--- config.mk ---
export PLATFORM = ihp-sg13g2
export DESIGN_NAME = serial_adder
export DESIGN_NICKNAME = d
export VERILOG_FILES = /design/src/rtl/serial_adder.sv
export SDC_FILE = /design/constraint.sdc
export NUM_CORES = 1
export LEC_CHECK = 0
export CAP_MARGIN = 10
export CELL_PAD_IN_SITES_DETAIL_PLACEMENT = 1
export CELL_PAD_IN_SITES_GLOBAL_PLACEMENT = 1
export CORE_ASPECT_RATIO = 1.25
export CORE_MARGIN = 20
export CORE_UTILIZATION = 48
export CTS_CLUSTER_SIZE = 6
export DETAILED_ROUTE_END_ITERATION = 10
export DONT_BUFFER_PORTS = 1
export HOLD_SLACK_MARGIN = 0.06
export PLACE_DENSITY_LB_ADDON = 0.05
export SLEW_MARGIN = 25
export SYNTH_ARGS = -nofsm -noshare
export SYNTH_HDL_FRONTEND = slang
export SYNTH_HIERARCHICAL = 1
export SYNTH_SLANG_ARGS = --single-unit
--- constraint.sdc ---
create_clock -name Clk -period 0.9 [get_ports Clk]
set_clock_uncertainty 0.05 [all_clocks]
set_input_delay 0.18 -clock Clk [delete_from_list [all_inputs] [get_ports Clk]]
set_output_delay 0.18 -clock Clk [all_outputs]
set_load 0.02 [all_outputs]
--- src/rtl/serial_adder.sv ---
// Bit-serial WIDTH-bit adder: one full-adder slice built from two Half_Adder cells,
// a carry flop closing the loop, operands consumed LSB-first one bit per clock.

module Half_Adder (
    input  logic A,
    input  logic B,
    output logic Sum,
    output logic Carry
);
    assign Sum   = A ^ B;
    assign Carry = A & B;
endmodule

module serial_adder #(
    parameter int WIDTH = 8
) (
    input  logic             Clk,
    input  logic             Rst_n,
    input  logic             Start,
    input  logic [WIDTH-1:0] A,
    input  logic [WIDTH-1:0] B,
    input  logic             Carry_In,
    output logic             Busy,
    output logic             Done,
    output logic [WIDTH-1:0] Sum,
    output logic             Carry_Out,
    output logic             dbg_state
);
    // Counter must hold WIDTH-1; keep at least one bit so WIDTH=1 still elaborates.
    localparam int CW = (WIDTH > 1) ? $clog2(WIDTH) : 1;

    typedef enum logic {
        IDLE = 1'b0,
        RUN  = 1'b1
    } state_t;

    state_t          state_q;
    state_t          state_d;

    logic [WIDTH-1:0] op_a_q;
    logic [WIDTH-1:0] op_b_q;
    logic [WIDTH-1:0] psum_q;
    logic [WIDTH-1:0] psum_next;
    logic             carry_q;
    logic [CW-1:0]    cnt_q;
    logic [WIDTH-1:0] sum_q;
    logic             cout_q;
    logic             done_q;

    logic             load;
    logic             step;
    logic             finish;
    logic             last_bit;

    logic             ha0_sum;
    logic             ha0_carry;
    logic             ha1_sum;
    logic             ha1_carry;
    logic             slice_sum;
    logic             slice_carry;

    // Full-adder slice: (a ^ b) ^ cin, carry = (a & b) | ((a ^ b) & cin).
    Half_Adder u_ha0 (
        .A     (op_a_q[0]),
        .B     (op_b_q[0]),
        .Sum   (ha0_sum),
        .Carry (ha0_carry)
    );

    Half_Adder u_ha1 (
        .A     (ha0_sum),
        .B     (carry_q),
        .Sum   (ha1_sum),
        .Carry (ha1_carry)
    );

    assign slice_sum   = ha1_sum;
    assign slice_carry = ha0_carry | ha1_carry;

    assign last_bit  = (cnt_q == CW'(WIDTH - 1));
    // New sum bit enters at the MSB; after WIDTH steps bit 0 has reached position 0.
    assign psum_next = (psum_q >> 1) | (WIDTH'(slice_sum) << (WIDTH - 1));

    // State register
    always_ff @(posedge Clk) begin
        if (!Rst_n) begin
            state_q <= IDLE;
        end else begin
            state_q <= state_d;
        end
    end

    // Next-state logic
    always_comb begin
        state_d = state_q;
        case (state_q)
            IDLE:    if (Start) state_d = RUN;
            RUN:     if (last_bit) state_d = IDLE;
            default: state_d = IDLE;
        endcase
    end

    // Output / control decode
    always_comb begin
        load   = 1'b0;
        step   = 1'b0;
        finish = 1'b0;
        case (state_q)
            IDLE:    load = Start;
            RUN: begin
                step   = 1'b1;
                finish = last_bit;
            end
            default: ;
        endcase
    end

    always_ff @(posedge Clk) begin
        if (!Rst_n) begin
            op_a_q  <= '0;
            op_b_q  <= '0;
            psum_q  <= '0;
            carry_q <= 1'b0;
            cnt_q   <= '0;
            sum_q   <= '0;
            cout_q  <= 1'b0;
            done_q  <= 1'b0;
        end else begin
            done_q <= finish;
            if (load) begin
                op_a_q  <= A;
                op_b_q  <= B;
                carry_q <= Carry_In;
                psum_q  <= '0;
                cnt_q   <= '0;
            end else if (step) begin
                op_a_q  <= op_a_q >> 1;
                op_b_q  <= op_b_q >> 1;
                carry_q <= slice_carry;
                psum_q  <= psum_next;
                cnt_q   <= cnt_q + CW'(1);
            end
            // Result registers move only on the final bit, never showing partial sums.
            if (finish) begin
                sum_q  <= psum_next;
                cout_q <= slice_carry;
            end
        end
    end

    assign Busy      = (state_q == RUN);
    assign Done      = done_q;
    assign Sum       = sum_q;
    assign Carry_Out = cout_q;
    assign dbg_state = state_q;

endmodule

[Word level (Yosys, flattened, before mapping)]
Cells that the tools add are included.
Cells by class
  add/sub/neg operators: 1
  multiply operators: 0
  div/mod/pow operators: 0
  order comparisons: 0
  equal/unequal tests: 1
  shift operators: 0
  muxes and demuxes: 12
  bitwise gates (word level): 8
  reduce and logical (&&, ||, !) cells: 2
Operators with widths (count)
  8-bit two-way mux: 4
  7-bit by 8-bit OR with 8-bit output: 1
  1-bit two-way mux: 7
  3-bit by 1-bit adder with 3-bit output (second input constant): 1
  3-bit equality test (second input constant): 1
  1-bit bitwise AND: 2
  1-bit NOT: 2
  1-bit one-hot mux with 2 select lines: 1
  2-bit nonzero test: 1
  2-bit OR reduction: 1
  1-bit XOR: 2
  1-bit OR: 1
Word-level totals
  bits in registers: 39
  bits in latches: 0
  RAM bits: 0
  bits in read-only memories: 0
  input bits: 20
  output and inout port bits: 12
  memories kept: 0

[Longest topological paths before layout]
Gate-level depths: netlist of run 1.
  word-level depth: 5
  gate-level depth with buffers: 5
  mapped depth without buffers: 5

[Cells and area by module]
Netlist of run 1, hierarchy kept.
By module, submodules not included
  serial_adder: times used 1, cells an instance 179, area an instance 3296.8 sq um, sequential area each 1861.6 sq um
  Half_Adder: times used 2, cells an instance 2, area an instance 23.6 sq um, sequential area each 0.0 sq um

[Worst setup path before layout of run 1]
Ideal clock, no wire load.
  kind: flip-flop to flip-flop
  from: reg state_q (netlist: Busy)
  to: reg cout_q (netlist: Carry_Out)
  library setup time: 0.126 ns
  data arrival time: 0.729 ns
  path slack: -0.005 ns
  stages on the path, launching flop included: 6
  path through: dfrbpq_1 buf_8 nand4_1 or2_1 buf_4 o21ai_1
Between the ends
  longest elaborated chain between the ends: 1
Ends and longest elaborated chain
  start, declared: line 37  | state_t state_q;
  start signal, assigned: line 89  | state_q <= state_d;
  1-bit two-way mux: line 108  | case (state_q)
  end signal, assigned: line 146  | cout_q <= slice_carry;
  end, declared: line 47  | logic cout_q;
No other way between the ends.
A chain may end at the register's enable or synchronous reset.

[Worst setup path after layout of run 1]
Same ends and word-level chain as after synthesis.

==> results of run 1 <==
## cell type report
class | instances | area [µm²] | share of cell area
Sequential cell | 38 | 1870 | 0.473
Inverter | 11 | 59.9 | 0.0152
Multi-Input combinational cell | 120 | 1270 | 0.322
Clock buffer | 14 | 167 | 0.0422
Tie cell | 38 | 276 | 0.0698
Clock inverter | 2 | 10.9 | 0.00275
Timing Repair Buffer | 21 | 298 | 0.0753
## worst max-delay path, stage by stage, from the launching register on
cell,delay [ns]
dfrbpq_2,0.20
nand4_1,0.14
or2_1,0.14
buf_2,0.10
o21ai_1,0.10
## cells in the final DEF, fill, tap and decap left out
master,netlist,final
a21oi_1,4,4
and2_1,2,2
and3_1,1,1
buf_1,8,13
buf_16,0,1
buf_2,1,5
buf_4,2,10
buf_8,2,5
dfrbpq_1,38,34
dfrbpq_2,0,4
dlygate4sd3_1,0,1
inv_1,11,13
mux2_1,23,23
nand2_1,7,7
nand2b_1,17,17
nand3_1,9,9
nand3b_1,1,1
nand4_1,1,1
nor2_1,24,24
o21ai_1,25,25
or2_1,2,2
tiehi,1,38
xnor2_1,1,1
xor2_1,3,3
## worst paths after layout
| path | cells after the start | start | slack, ns | end |
|---|---|---|---|---|
| worst min register to register | 2 | op_a_q[7] | 0.26 | op_a_q[7] |
| worst min-delay path | 1 | Rst_n | 0.001 | Busy |
| worst max register to register | 4 | Busy | 0.04 | Carry_Out |
| worst max-delay path | 4 | Busy | 0.04 | Carry_Out |
## cells by family (layout without fill, tap and decap cells)
logic type / after synthesis / in the layout / share of synthesized area
mux: 23 / 23 / 0.125
xor+xnor: 4 / 4 / 0.0174
simple gates: 64 / 64 / 0.160
buf+inv: 24 / 48 / 0.0608
other cells: 1 / 38 / 0.00217
flops: 38 / 38 / 0.557
compound gates: 29 / 29 / 0.0787
## what timing repair did
item | in CTS | in global routing
setup buffers | 1 | 0
endpoints found under the hold margin | 13 | 13
pin swaps | 0 | 2
setup endpoints to repair | 2 | 21
resized for setup | 6 | 8
## registers in the layout (all words and copies together) (netlist names)
| register | count |
|---|---|
| op_a_q | 8 |
| Done | 1 |
| op_b_q | 8 |
| Carry_Out | 1 |
| Sum | 8 |
| psum_q | 7 |
| Busy | 1 |
| carry_q | 1 |
| cnt_q | 3 |
## per-layer routing
metal	global-route usage	wire length (µm)
Metal2	0.146	3440
Metal3	0.0739	2140
Metal4	0	14
Metal5	0	0
## stage by stage
| stage | power, mW | utilization | hold slack, ns | cell area, µm² |
|---|---|---|---|---|
| final | 3.49 | 0.611 | 0.00142 | 3950 |
| after global routing | 3.62 | 0.611 | -0.00905 | 3950 |
| after CTS | 3.51 | 0.606 | -0.000494 | 3920 |
| after detailed placement | 2.66 | 0.568 | 0.234 | 3670 |
| after global placement | 2.65 | 0.568 | 0.229 | 3670 |
| after floorplan | 2.62 | - | 0.221 | 3610 |
## power breakdown
part           switching [mW]  internal, mW
Combinational           0.125         0.156
Clock                   0.385         0.435
Sequential             0.0234          2.36
Total                   0.533          2.95
==> results.ini, run 1 <==
[power]
p_leak_nw=152
power.density_nw_per_um2=883
ir_drop_uv=9150

[synthesis]
ys.flop_type=dfrbpq_1
ys_top_cells_by_count=38 x dfrbpq_1, 25 x o21ai_1, 24 x nor2_1
synth.distinct_cells=21
syn_area_um2=3340
postSynthAreaPerCell_um2=18.3
yosysTopAreaCell=dfrbpq_1
synth_area_leaders=dfrbpq_1 56%, mux2_1 12%, o21ai_1 6.8%
syn_inst=183
ys_warn_count=5
ys_seq_area_frac=0.557
synth_seq_cells=38
synth.most_common_cell=dfrbpq_1
synth.top_cell.area_share=0.557

[cts]
htreeDepth=3
cts_buffers=9
clk_pin_slew_ns=0.04
clkLatencyLatePin_ns=0.22
cts_tree=built
clockBufferDepth=2
clock_sinks=38
clockRootBuffer=buf_4

[placement]
dp_cells=227
gp_congestion=0.477
place_hpwl_um=4230
preCtsSetupSlack_ns=0.0253
placement.io_buffers=0

[global_route]
antenna_found_initial=0
grt_max_degree=20
grt_pass1_wl_um=8730
grt_pass1_vias=1385
grtUsageTotal=0.0532
grt-ovfl-total=0

[timing]
min_period_ns=0.864
hold_viol_final=0
layout_setup_ws_ns=0.0362
layout_worst_path_cycle_share=0.960
fmax_mhz=1160
slew_headroom=0.942
tns_ns=0
setup_viol=0
rsz0062_at_grt=yes
fanout_violations=0
worst_pin_slew_ns=0.144
drv_slew=0

[layout]
instances_no_fill=244
diodes=0
area_delta_synth_final_pct=18.2
fillers=426
final_layout_size_suffix_gt1_frac=0.102
nNetsFinal=259

[die]
die-area_um2=15300
core.rowCount=23
die_w_um=115
initial_core_util=0.517
chipHeight_um=133
core-area_um2=6470
n_tap_cell=0
io_pins=32

[drt]
wl_um=5590
drt_first_pass_iters=4
postRouteAntennaNets=0
drtIter0Drc=54
num_vias=1286
wl_per_cell_um=22.9
vias_per_cell=5.27
drc=0

[critical_path]
cp.arrival_ns=0.90
cp-end-kind=flip-flop
critPathKind=reg2reg
cp.required_ns=0.94
path_max_fanout=5
crit_path_start_kind=flip-flop

[min_path]
hold_path.class=in2reg

[run_status]
status=finished, final reports clean

[run]
cap_violations=0

(Power assumes the default switching activity.)
==> run 2, diff against run 1 <==
Clock period 0.9 ns to 0.8 ns, I/O delays scaled along.
==> run 2 against run 1 <==
The flow now finishes with violations (max-fanout violations, negative setup slack). Global-route usage rose by 0.24 points. Sequential share of layout area fell by 2.5 points. Sequential power rose by 12%. Wire length rose by 10%. Hold slack improved by 0.074 ns. Critical endpoint is now Sum[6]. Largest power group unchanged. Highest routed layer unchanged. Combinational power rose by 32%. Clock-buffer cell count did not move. Non-clock buffer count rose by 14.
==> results.ini, run 2 (synthesis results as in run 1) <==
[run_status]
status=finished with violations  ; was finished, final reports clean
violations=max-fanout violations, negative setup slack

[power]
fin_total_pwr_mw=3.99  ; was 3.49 mW
p_leak_nw=141  ; was 152 nW
power.density_nw_per_um2=957  ; was 883 nW/µm²
ir_drop_uv=9760  ; was 9150 µV

[critical_path]
slowest_delay_ns=0.20  ; about the same
reg2reg_depth=4  ; unchanged
path_buf_inv=1  ; unchanged
cp.required_ns=0.83  ; was 0.94 ns
slowest_stage=dfrbpq_1  ; was dfrbpq_2
cp_top_family=simple AND/OR/NAND/NOR gates  ; unchanged
crit_path_start_kind=flip-flop  ; unchanged
critPathKind=reg2reg  ; unchanged
cp.arrival_ns=0.94  ; was 0.90 ns
crit_cells=4  ; unchanged
rrSetupSlack_ns=-0.11  ; was 0.04 ns
crit_chain=nand4_1 > or2_1 > buf_4 > o21ai_1  ; was nand4_1 > or2_1 > buf_2 > o21ai_1
r2r-start=cnt_q[0]  ; was Busy
cp-end-kind=flip-flop  ; unchanged
r2r-end=Sum[6]  ; was Carry_Out
path_max_fanout=5  ; unchanged

[cts]
clock_sinks=38  ; unchanged
cts_buffers=9  ; unchanged
clk_pin_slew_ns=0.05  ; was 0.04 ns
htreeDepth=3  ; unchanged
clockRootBuffer=buf_4  ; unchanged
clockBufferDepth=2  ; unchanged
cts_tree=built  ; unchanged
clkLatencyLatePin_ns=0.22  ; about the same

[layout]
area_delta_synth_final_pct=24.5  ; was 18.2%
nNetsFinal=273  ; was 259
final_cell_mix=38 x tiehi, 36 x dfrbpq_1, 25 x o21ai_1  ; was 38 x tiehi, 34 x dfrbpq_1, 25 x o21ai_1
layout_commonest_cell=tiehi  ; unchanged
final_layout_size_suffix_gt1_frac=0.112  ; was 0.102
diodes=0  ; unchanged

[die]
die-area_um2=15300  ; unchanged
core.rowCount=23  ; unchanged
die_w_um=115  ; unchanged
initial_core_util=0.517  ; unchanged
chipHeight_um=133  ; unchanged
core-area_um2=6470  ; unchanged
io_pins=32  ; unchanged
n_tap_cell=0  ; unchanged

[min_path]
hold_path.class=in2reg  ; unchanged
min_from=Start  ; was Rst_n
whs_endpoint=op_a_q[7]  ; was Busy
hold_path_depth=3  ; was 1

[drt]
wl_um=6160  ; was 5590 µm
wl_metal3_um=2130  ; was 2140 µm
vias_per_cell=5.19  ; was 5.27
drc=0  ; unchanged
drt_first_pass_iters=4  ; unchanged
drtIter0Drc=48  ; was 54
dr_wl_metal4_um=24  ; was 14 µm
num_vias=1339  ; was 1286
postRouteAntennaNets=0  ; unchanged
wl_per_cell_um=23.9  ; was 22.9 µm
drt-metal2-wl_um=4010  ; was 3440 µm

[timing]
layout_setup_ws_ns=-0.109  ; was 0.0362 ns
fanout_violations=1  ; was 0
slew_headroom=0.894  ; was 0.942
rsz0062_at_grt=yes  ; unchanged
drv_slew=0  ; unchanged
setup_viol=23  ; was 0
tns_ns=-1.20  ; was 0 ns
hold_viol_final=0  ; unchanged
fmax_mhz=1100  ; was 1160 MHz
worst_pin_slew_ns=0.265  ; was 0.144 ns
layout_worst_path_cycle_share=1.14  ; was 0.960
hold_slack_ns=0.0752  ; was 0.00142 ns
min_period_ns=0.909  ; was 0.864 ns

[global_route]
grt-ovfl-total=0  ; unchanged
grt_max_degree=20  ; unchanged
antenna_found_initial=0  ; unchanged
grt_pass1_vias=1433  ; was 1385
grtUsageTotal=0.0556  ; was 0.0532
grt_pass1_wl_um=9160  ; was 8730 µm

[placement]
gp_congestion=0.477  ; about the same
place_hpwl_um=4380  ; was 4230 µm
placement.io_buffers=0  ; unchanged

[run]
cap_violations=0  ; unchanged

[run 2: changes by cell type in the layout (fill, tap and decap cells not counted)]
cell and change:
buf_1 +3, buf_16 +1, buf_2 +1, buf_4 +4, dfrbpq_1 +2, dfrbpq_2 -2, dlygate4sd3_1 +5
[run 2: routing by layer]
metal,GRT usage,share of wire,vias to the layer above
Metal5,0,0,-
Metal2,0.161,0.65,592
Metal4,0,0.0039,0
Metal1,-,-,743
Metal3,0.0713,0.34,4
[run 2: how the worst max path moves through the flow]
stage                      endpoint      start
after floorplan           Carry_Out       Busy
after global placement    psum_q[7]  op_a_q[0]
final                        Sum[6]   cnt_q[0]
after detailed placement  op_a_q[5]       Busy
after CTS                 dbg_state       Busy
after global routing         Sum[7]   cnt_q[0]
[run 2: repair_timing]
| action | CTS | global route |
|---|---|---|
| pin swaps | 3 | 2 |
| hold buffers | 2 | 4 |
| setup buffers | 3 | 2 |
| endpoints found under the hold margin | 13 | 12 |
| endpoints found under the setup margin | 28 | 38 |
| resized for setup | 11 | 5 |
[run 2: metrics by stage]
| stage | setup WS [ns] | util | std cells | cell area, µm² |
|---|---|---|---|---|
| final | -0.109 | 0.644 | 258 | 4160 |
| after global routing | -0.178 | 0.644 | 258 | 4160 |
| after CTS | -0.0693 | 0.627 | 252 | 4060 |
| after detailed placement | -0.0429 | 0.578 | 231 | 3740 |
| after global placement | -0.0207 | 0.578 | 231 | 3740 |
| after floorplan | -0.0538 | - | 220 | 3610 |
[run 2: where the power goes]
| part | internal [mW] | total (mW) | switching (mW) |
|---|---|---|---|
| clock | 0.490 | 0.934 | 0.444 |
| sequential | 2.66 | 2.68 | 0.0249 |
| combinational | 0.212 | 0.370 | 0.158 |
[run 2: final cells by class]
| type | count | area, µm² |
|---|---|---|
| Tie cell | 38 | 276 |
| Clock inverter | 2 | 10.9 |
| Multi-Input combinational cell | 120 | 1270 |
| Fill cell | 416 | 2300 |
| Clock buffer | 14 | 167 |
| Inverter | 11 | 59.9 |
| Timing Repair Buffer | 35 | 513 |
| Sequential cell | 38 | 1870 |
[run 2: worst reg2reg max path, stage by stage (launching register included)]
cell,delay (ns)
dfrbpq_1,0.20
nand4_1,0.16
or2_1,0.16
buf_4,0.09
o21ai_1,0.10
==> run 3, diff against run 2 <==
Settings changed: CORE_MARGIN 20 to unset, RECOVER_POWER set to 100, SKIP_CTS_REPAIR_TIMING set to 1.
==> run 3 against run 2 <==
The flow still finishes with violations (max-fanout violations, negative setup slack). Critical path depth shrank 1. First-iteration DRC count grew 40%. Total power decreased by 0.21%. Non-clock buffer count up 2. Sequential power is essentially flat. Clock power is 1% higher. Largest power group unchanged.
==> results.ini, run 3 (synthesis results as in run 1) <==
[critical_path]
slowest_delay_ns=0.21  ; was 0.20 ns
cp.required_ns=0.59  ; was 0.83 ns
critPathKind=reg2out  ; was reg2reg
slowest_stage=dfrbpq_2  ; was dfrbpq_1
cp-end-kind=output port  ; was flip-flop
crit_path_start_kind=flip-flop  ; unchanged
path_max_fanout=6  ; was 5
crit_chain=buf_8 > buf_16 > buf_16  ; was nand4_1 > or2_1 > buf_4 > o21ai_1
cp.arrival_ns=0.66  ; was 0.94 ns
crit_top_cell=buf_16
rrSetupSlack_ns=-0.07  ; was -0.11 ns

[global_route]
busiest_layer=Metal2  ; unchanged
antenna_found_initial=0  ; unchanged
grt-ovfl-total=0  ; unchanged
grt_use_metal3=0.0819  ; was 0.0713
grt_pass1_vias=1405  ; was 1433
grtUsageTotal=0.0587  ; was 0.0556
grtUsagemetal4=0  ; unchanged
gr-usage-metal2=0.166  ; was 0.161
grt_pass1_wl_um=8860  ; was 9160 µm
grt_max_degree=20  ; unchanged

[min_path]
hold_path.class=in2reg  ; unchanged

[run_status]
status=finished with violations  ; unchanged
violations=max-fanout violations, negative setup slack  ; unchanged

[drt]
wl_per_cell_um=21.9  ; was 23.9 µm
drtIter0Drc=67  ; was 48
vias_per_cell=5.05  ; was 5.19
wl_um=5710  ; was 6160 µm
postRouteAntennaNets=0  ; unchanged
drt_first_pass_iters=4  ; unchanged
num_vias=1313  ; was 1339
drc=0  ; unchanged

[layout]
final_core_util=0.611  ; was 0.644
nNetsFinal=275  ; was 273
regArea_um2=1870  ; about the same
final_layout_size_suffix_gt1_frac=0.104  ; was 0.112
final_cell_mix=38 x tiehi, 35 x dfrbpq_1, 25 x o21ai_1  ; was 38 x tiehi, 36 x dfrbpq_1, 25 x o21ai_1
fillers=452  ; was 416
area_delta_synth_final_pct=22.5  ; was 24.5%
layout_commonest_cell=tiehi  ; unchanged
multi_input_area_um2=1280  ; was 1270 µm²
diodes=0  ; unchanged

[die]
die-area_um2=14100  ; was 15300 µm²
initial_core_util=0.499  ; was 0.517
n_tap_cell=0  ; unchanged
io_pins=32  ; unchanged
chipHeight_um=128  ; was 133 µm
die_w_um=110  ; was 115 µm
core.rowCount=24  ; was 23
core-area_um2=6710  ; was 6470 µm²

[power]
fin_total_pwr_mw=3.98  ; was 3.99 mW
ir_drop_uv=5340  ; was 9760 µV
p_switching_uw=638  ; was 628 µW
swShare=0.160  ; was 0.157
p_comb_frac=0.088  ; was 0.093
power.density_nw_per_um2=971  ; was 957 nW/µm²
clock_power_share=0.237  ; was 0.234
pwr-share-seq=0.675  ; was 0.673
p_leak_nw=156  ; was 141 nW
internal_power_mw=3.34  ; was 3.36 mW

[cts]
cts_buffers=9  ; unchanged
htreeDepth=3  ; unchanged
clockRootBuffer=buf_4  ; unchanged
clk_pin_slew_ns=0.04  ; was 0.05 ns
clkLatencyLatePin_ns=0.23  ; was 0.22 ns
clock_sinks=38  ; unchanged
clockBufferDepth=2  ; unchanged
cts_tree=built  ; unchanged

[run]
cap_violations=0  ; unchanged

[timing]
slew_headroom=0.898  ; was 0.894
rsz0062_at_grt=yes  ; unchanged
tns_ns=-1.01  ; was -1.20 ns
drv_slew=0  ; unchanged
hold_viol_final=0  ; unchanged
layout_worst_path_cycle_share=1.09  ; was 1.14
fanout_violations=1  ; unchanged
layout_setup_ws_ns=-0.0741  ; was -0.109 ns
min_period_ns=0.874  ; was 0.909 ns
hold_slack_ns=0.0706  ; was 0.0752 ns
setup_viol=28  ; was 23
fmax_mhz=1140  ; was 1100 MHz
worst_pin_slew_ns=0.255  ; was 0.265 ns

[placement]
place_hpwl_um=4300  ; was 4380 µm
preCtsSetupSlack_ns=-0.0537  ; was -0.0429 ns
gp_congestion=0.492  ; was 0.477
placement.io_buffers=0  ; unchanged

run 3: cell types whose count changed in the layout (fill, tap and decap cells not counted), sizes merged:
cell,delta
buf,+4
dlygate4sd3,-2
run 3: metal layers:
metal,vias up,wire [µm]
Metal1,746,-
Metal5,-,0
Metal3,6,2150
Metal4,0,19
Metal2,561,3540
run 3: worst paths after layout:
path	from	to	cells past startpoint
setup / recovery	Busy	Busy	3
hold / removal	Start	op_a_q[7]	3
setup reg to reg	Busy	Sum[0]	4
hold reg to reg	op_a_q[7]	op_a_q[7]	2
run 3: metrics by stage:
stage,std cells,cell area (µm²)
CTS,248,3890
global placement,232,3710
finish,260,4100
floorplan,220,3610
detailed placement,232,3710
global route,260,4100
run 3: power groups by stage:
stage               clock (mW)  combinational (mW)  sequential, mW
finish                   0.944               0.350            2.68
global route              1.04               0.386            2.69
CTS                      0.973               0.291            2.68
detailed placement           0               0.289            2.71
global placement             0               0.278            2.71
floorplan                    0               0.241            2.71
run 3: layout make-up:
class | instances | share of cell area
inverter | 11 | 0.0146
sequential | 38 | 0.456
clock inverter | 2 | 0.00266
tie | 38 | 0.0673
multi-input combinational | 120 | 0.311
clock buffer | 14 | 0.0408
timing repair buffer | 37 | 0.107
run 3: worst max-delay path: cells and delay by family, from the launching register on:
| kind | cells | cell delay [ns] |
|---|---|---|
| DFF | 1 | 0.21 |
| buffers and inverters | 3 | 0.23 |
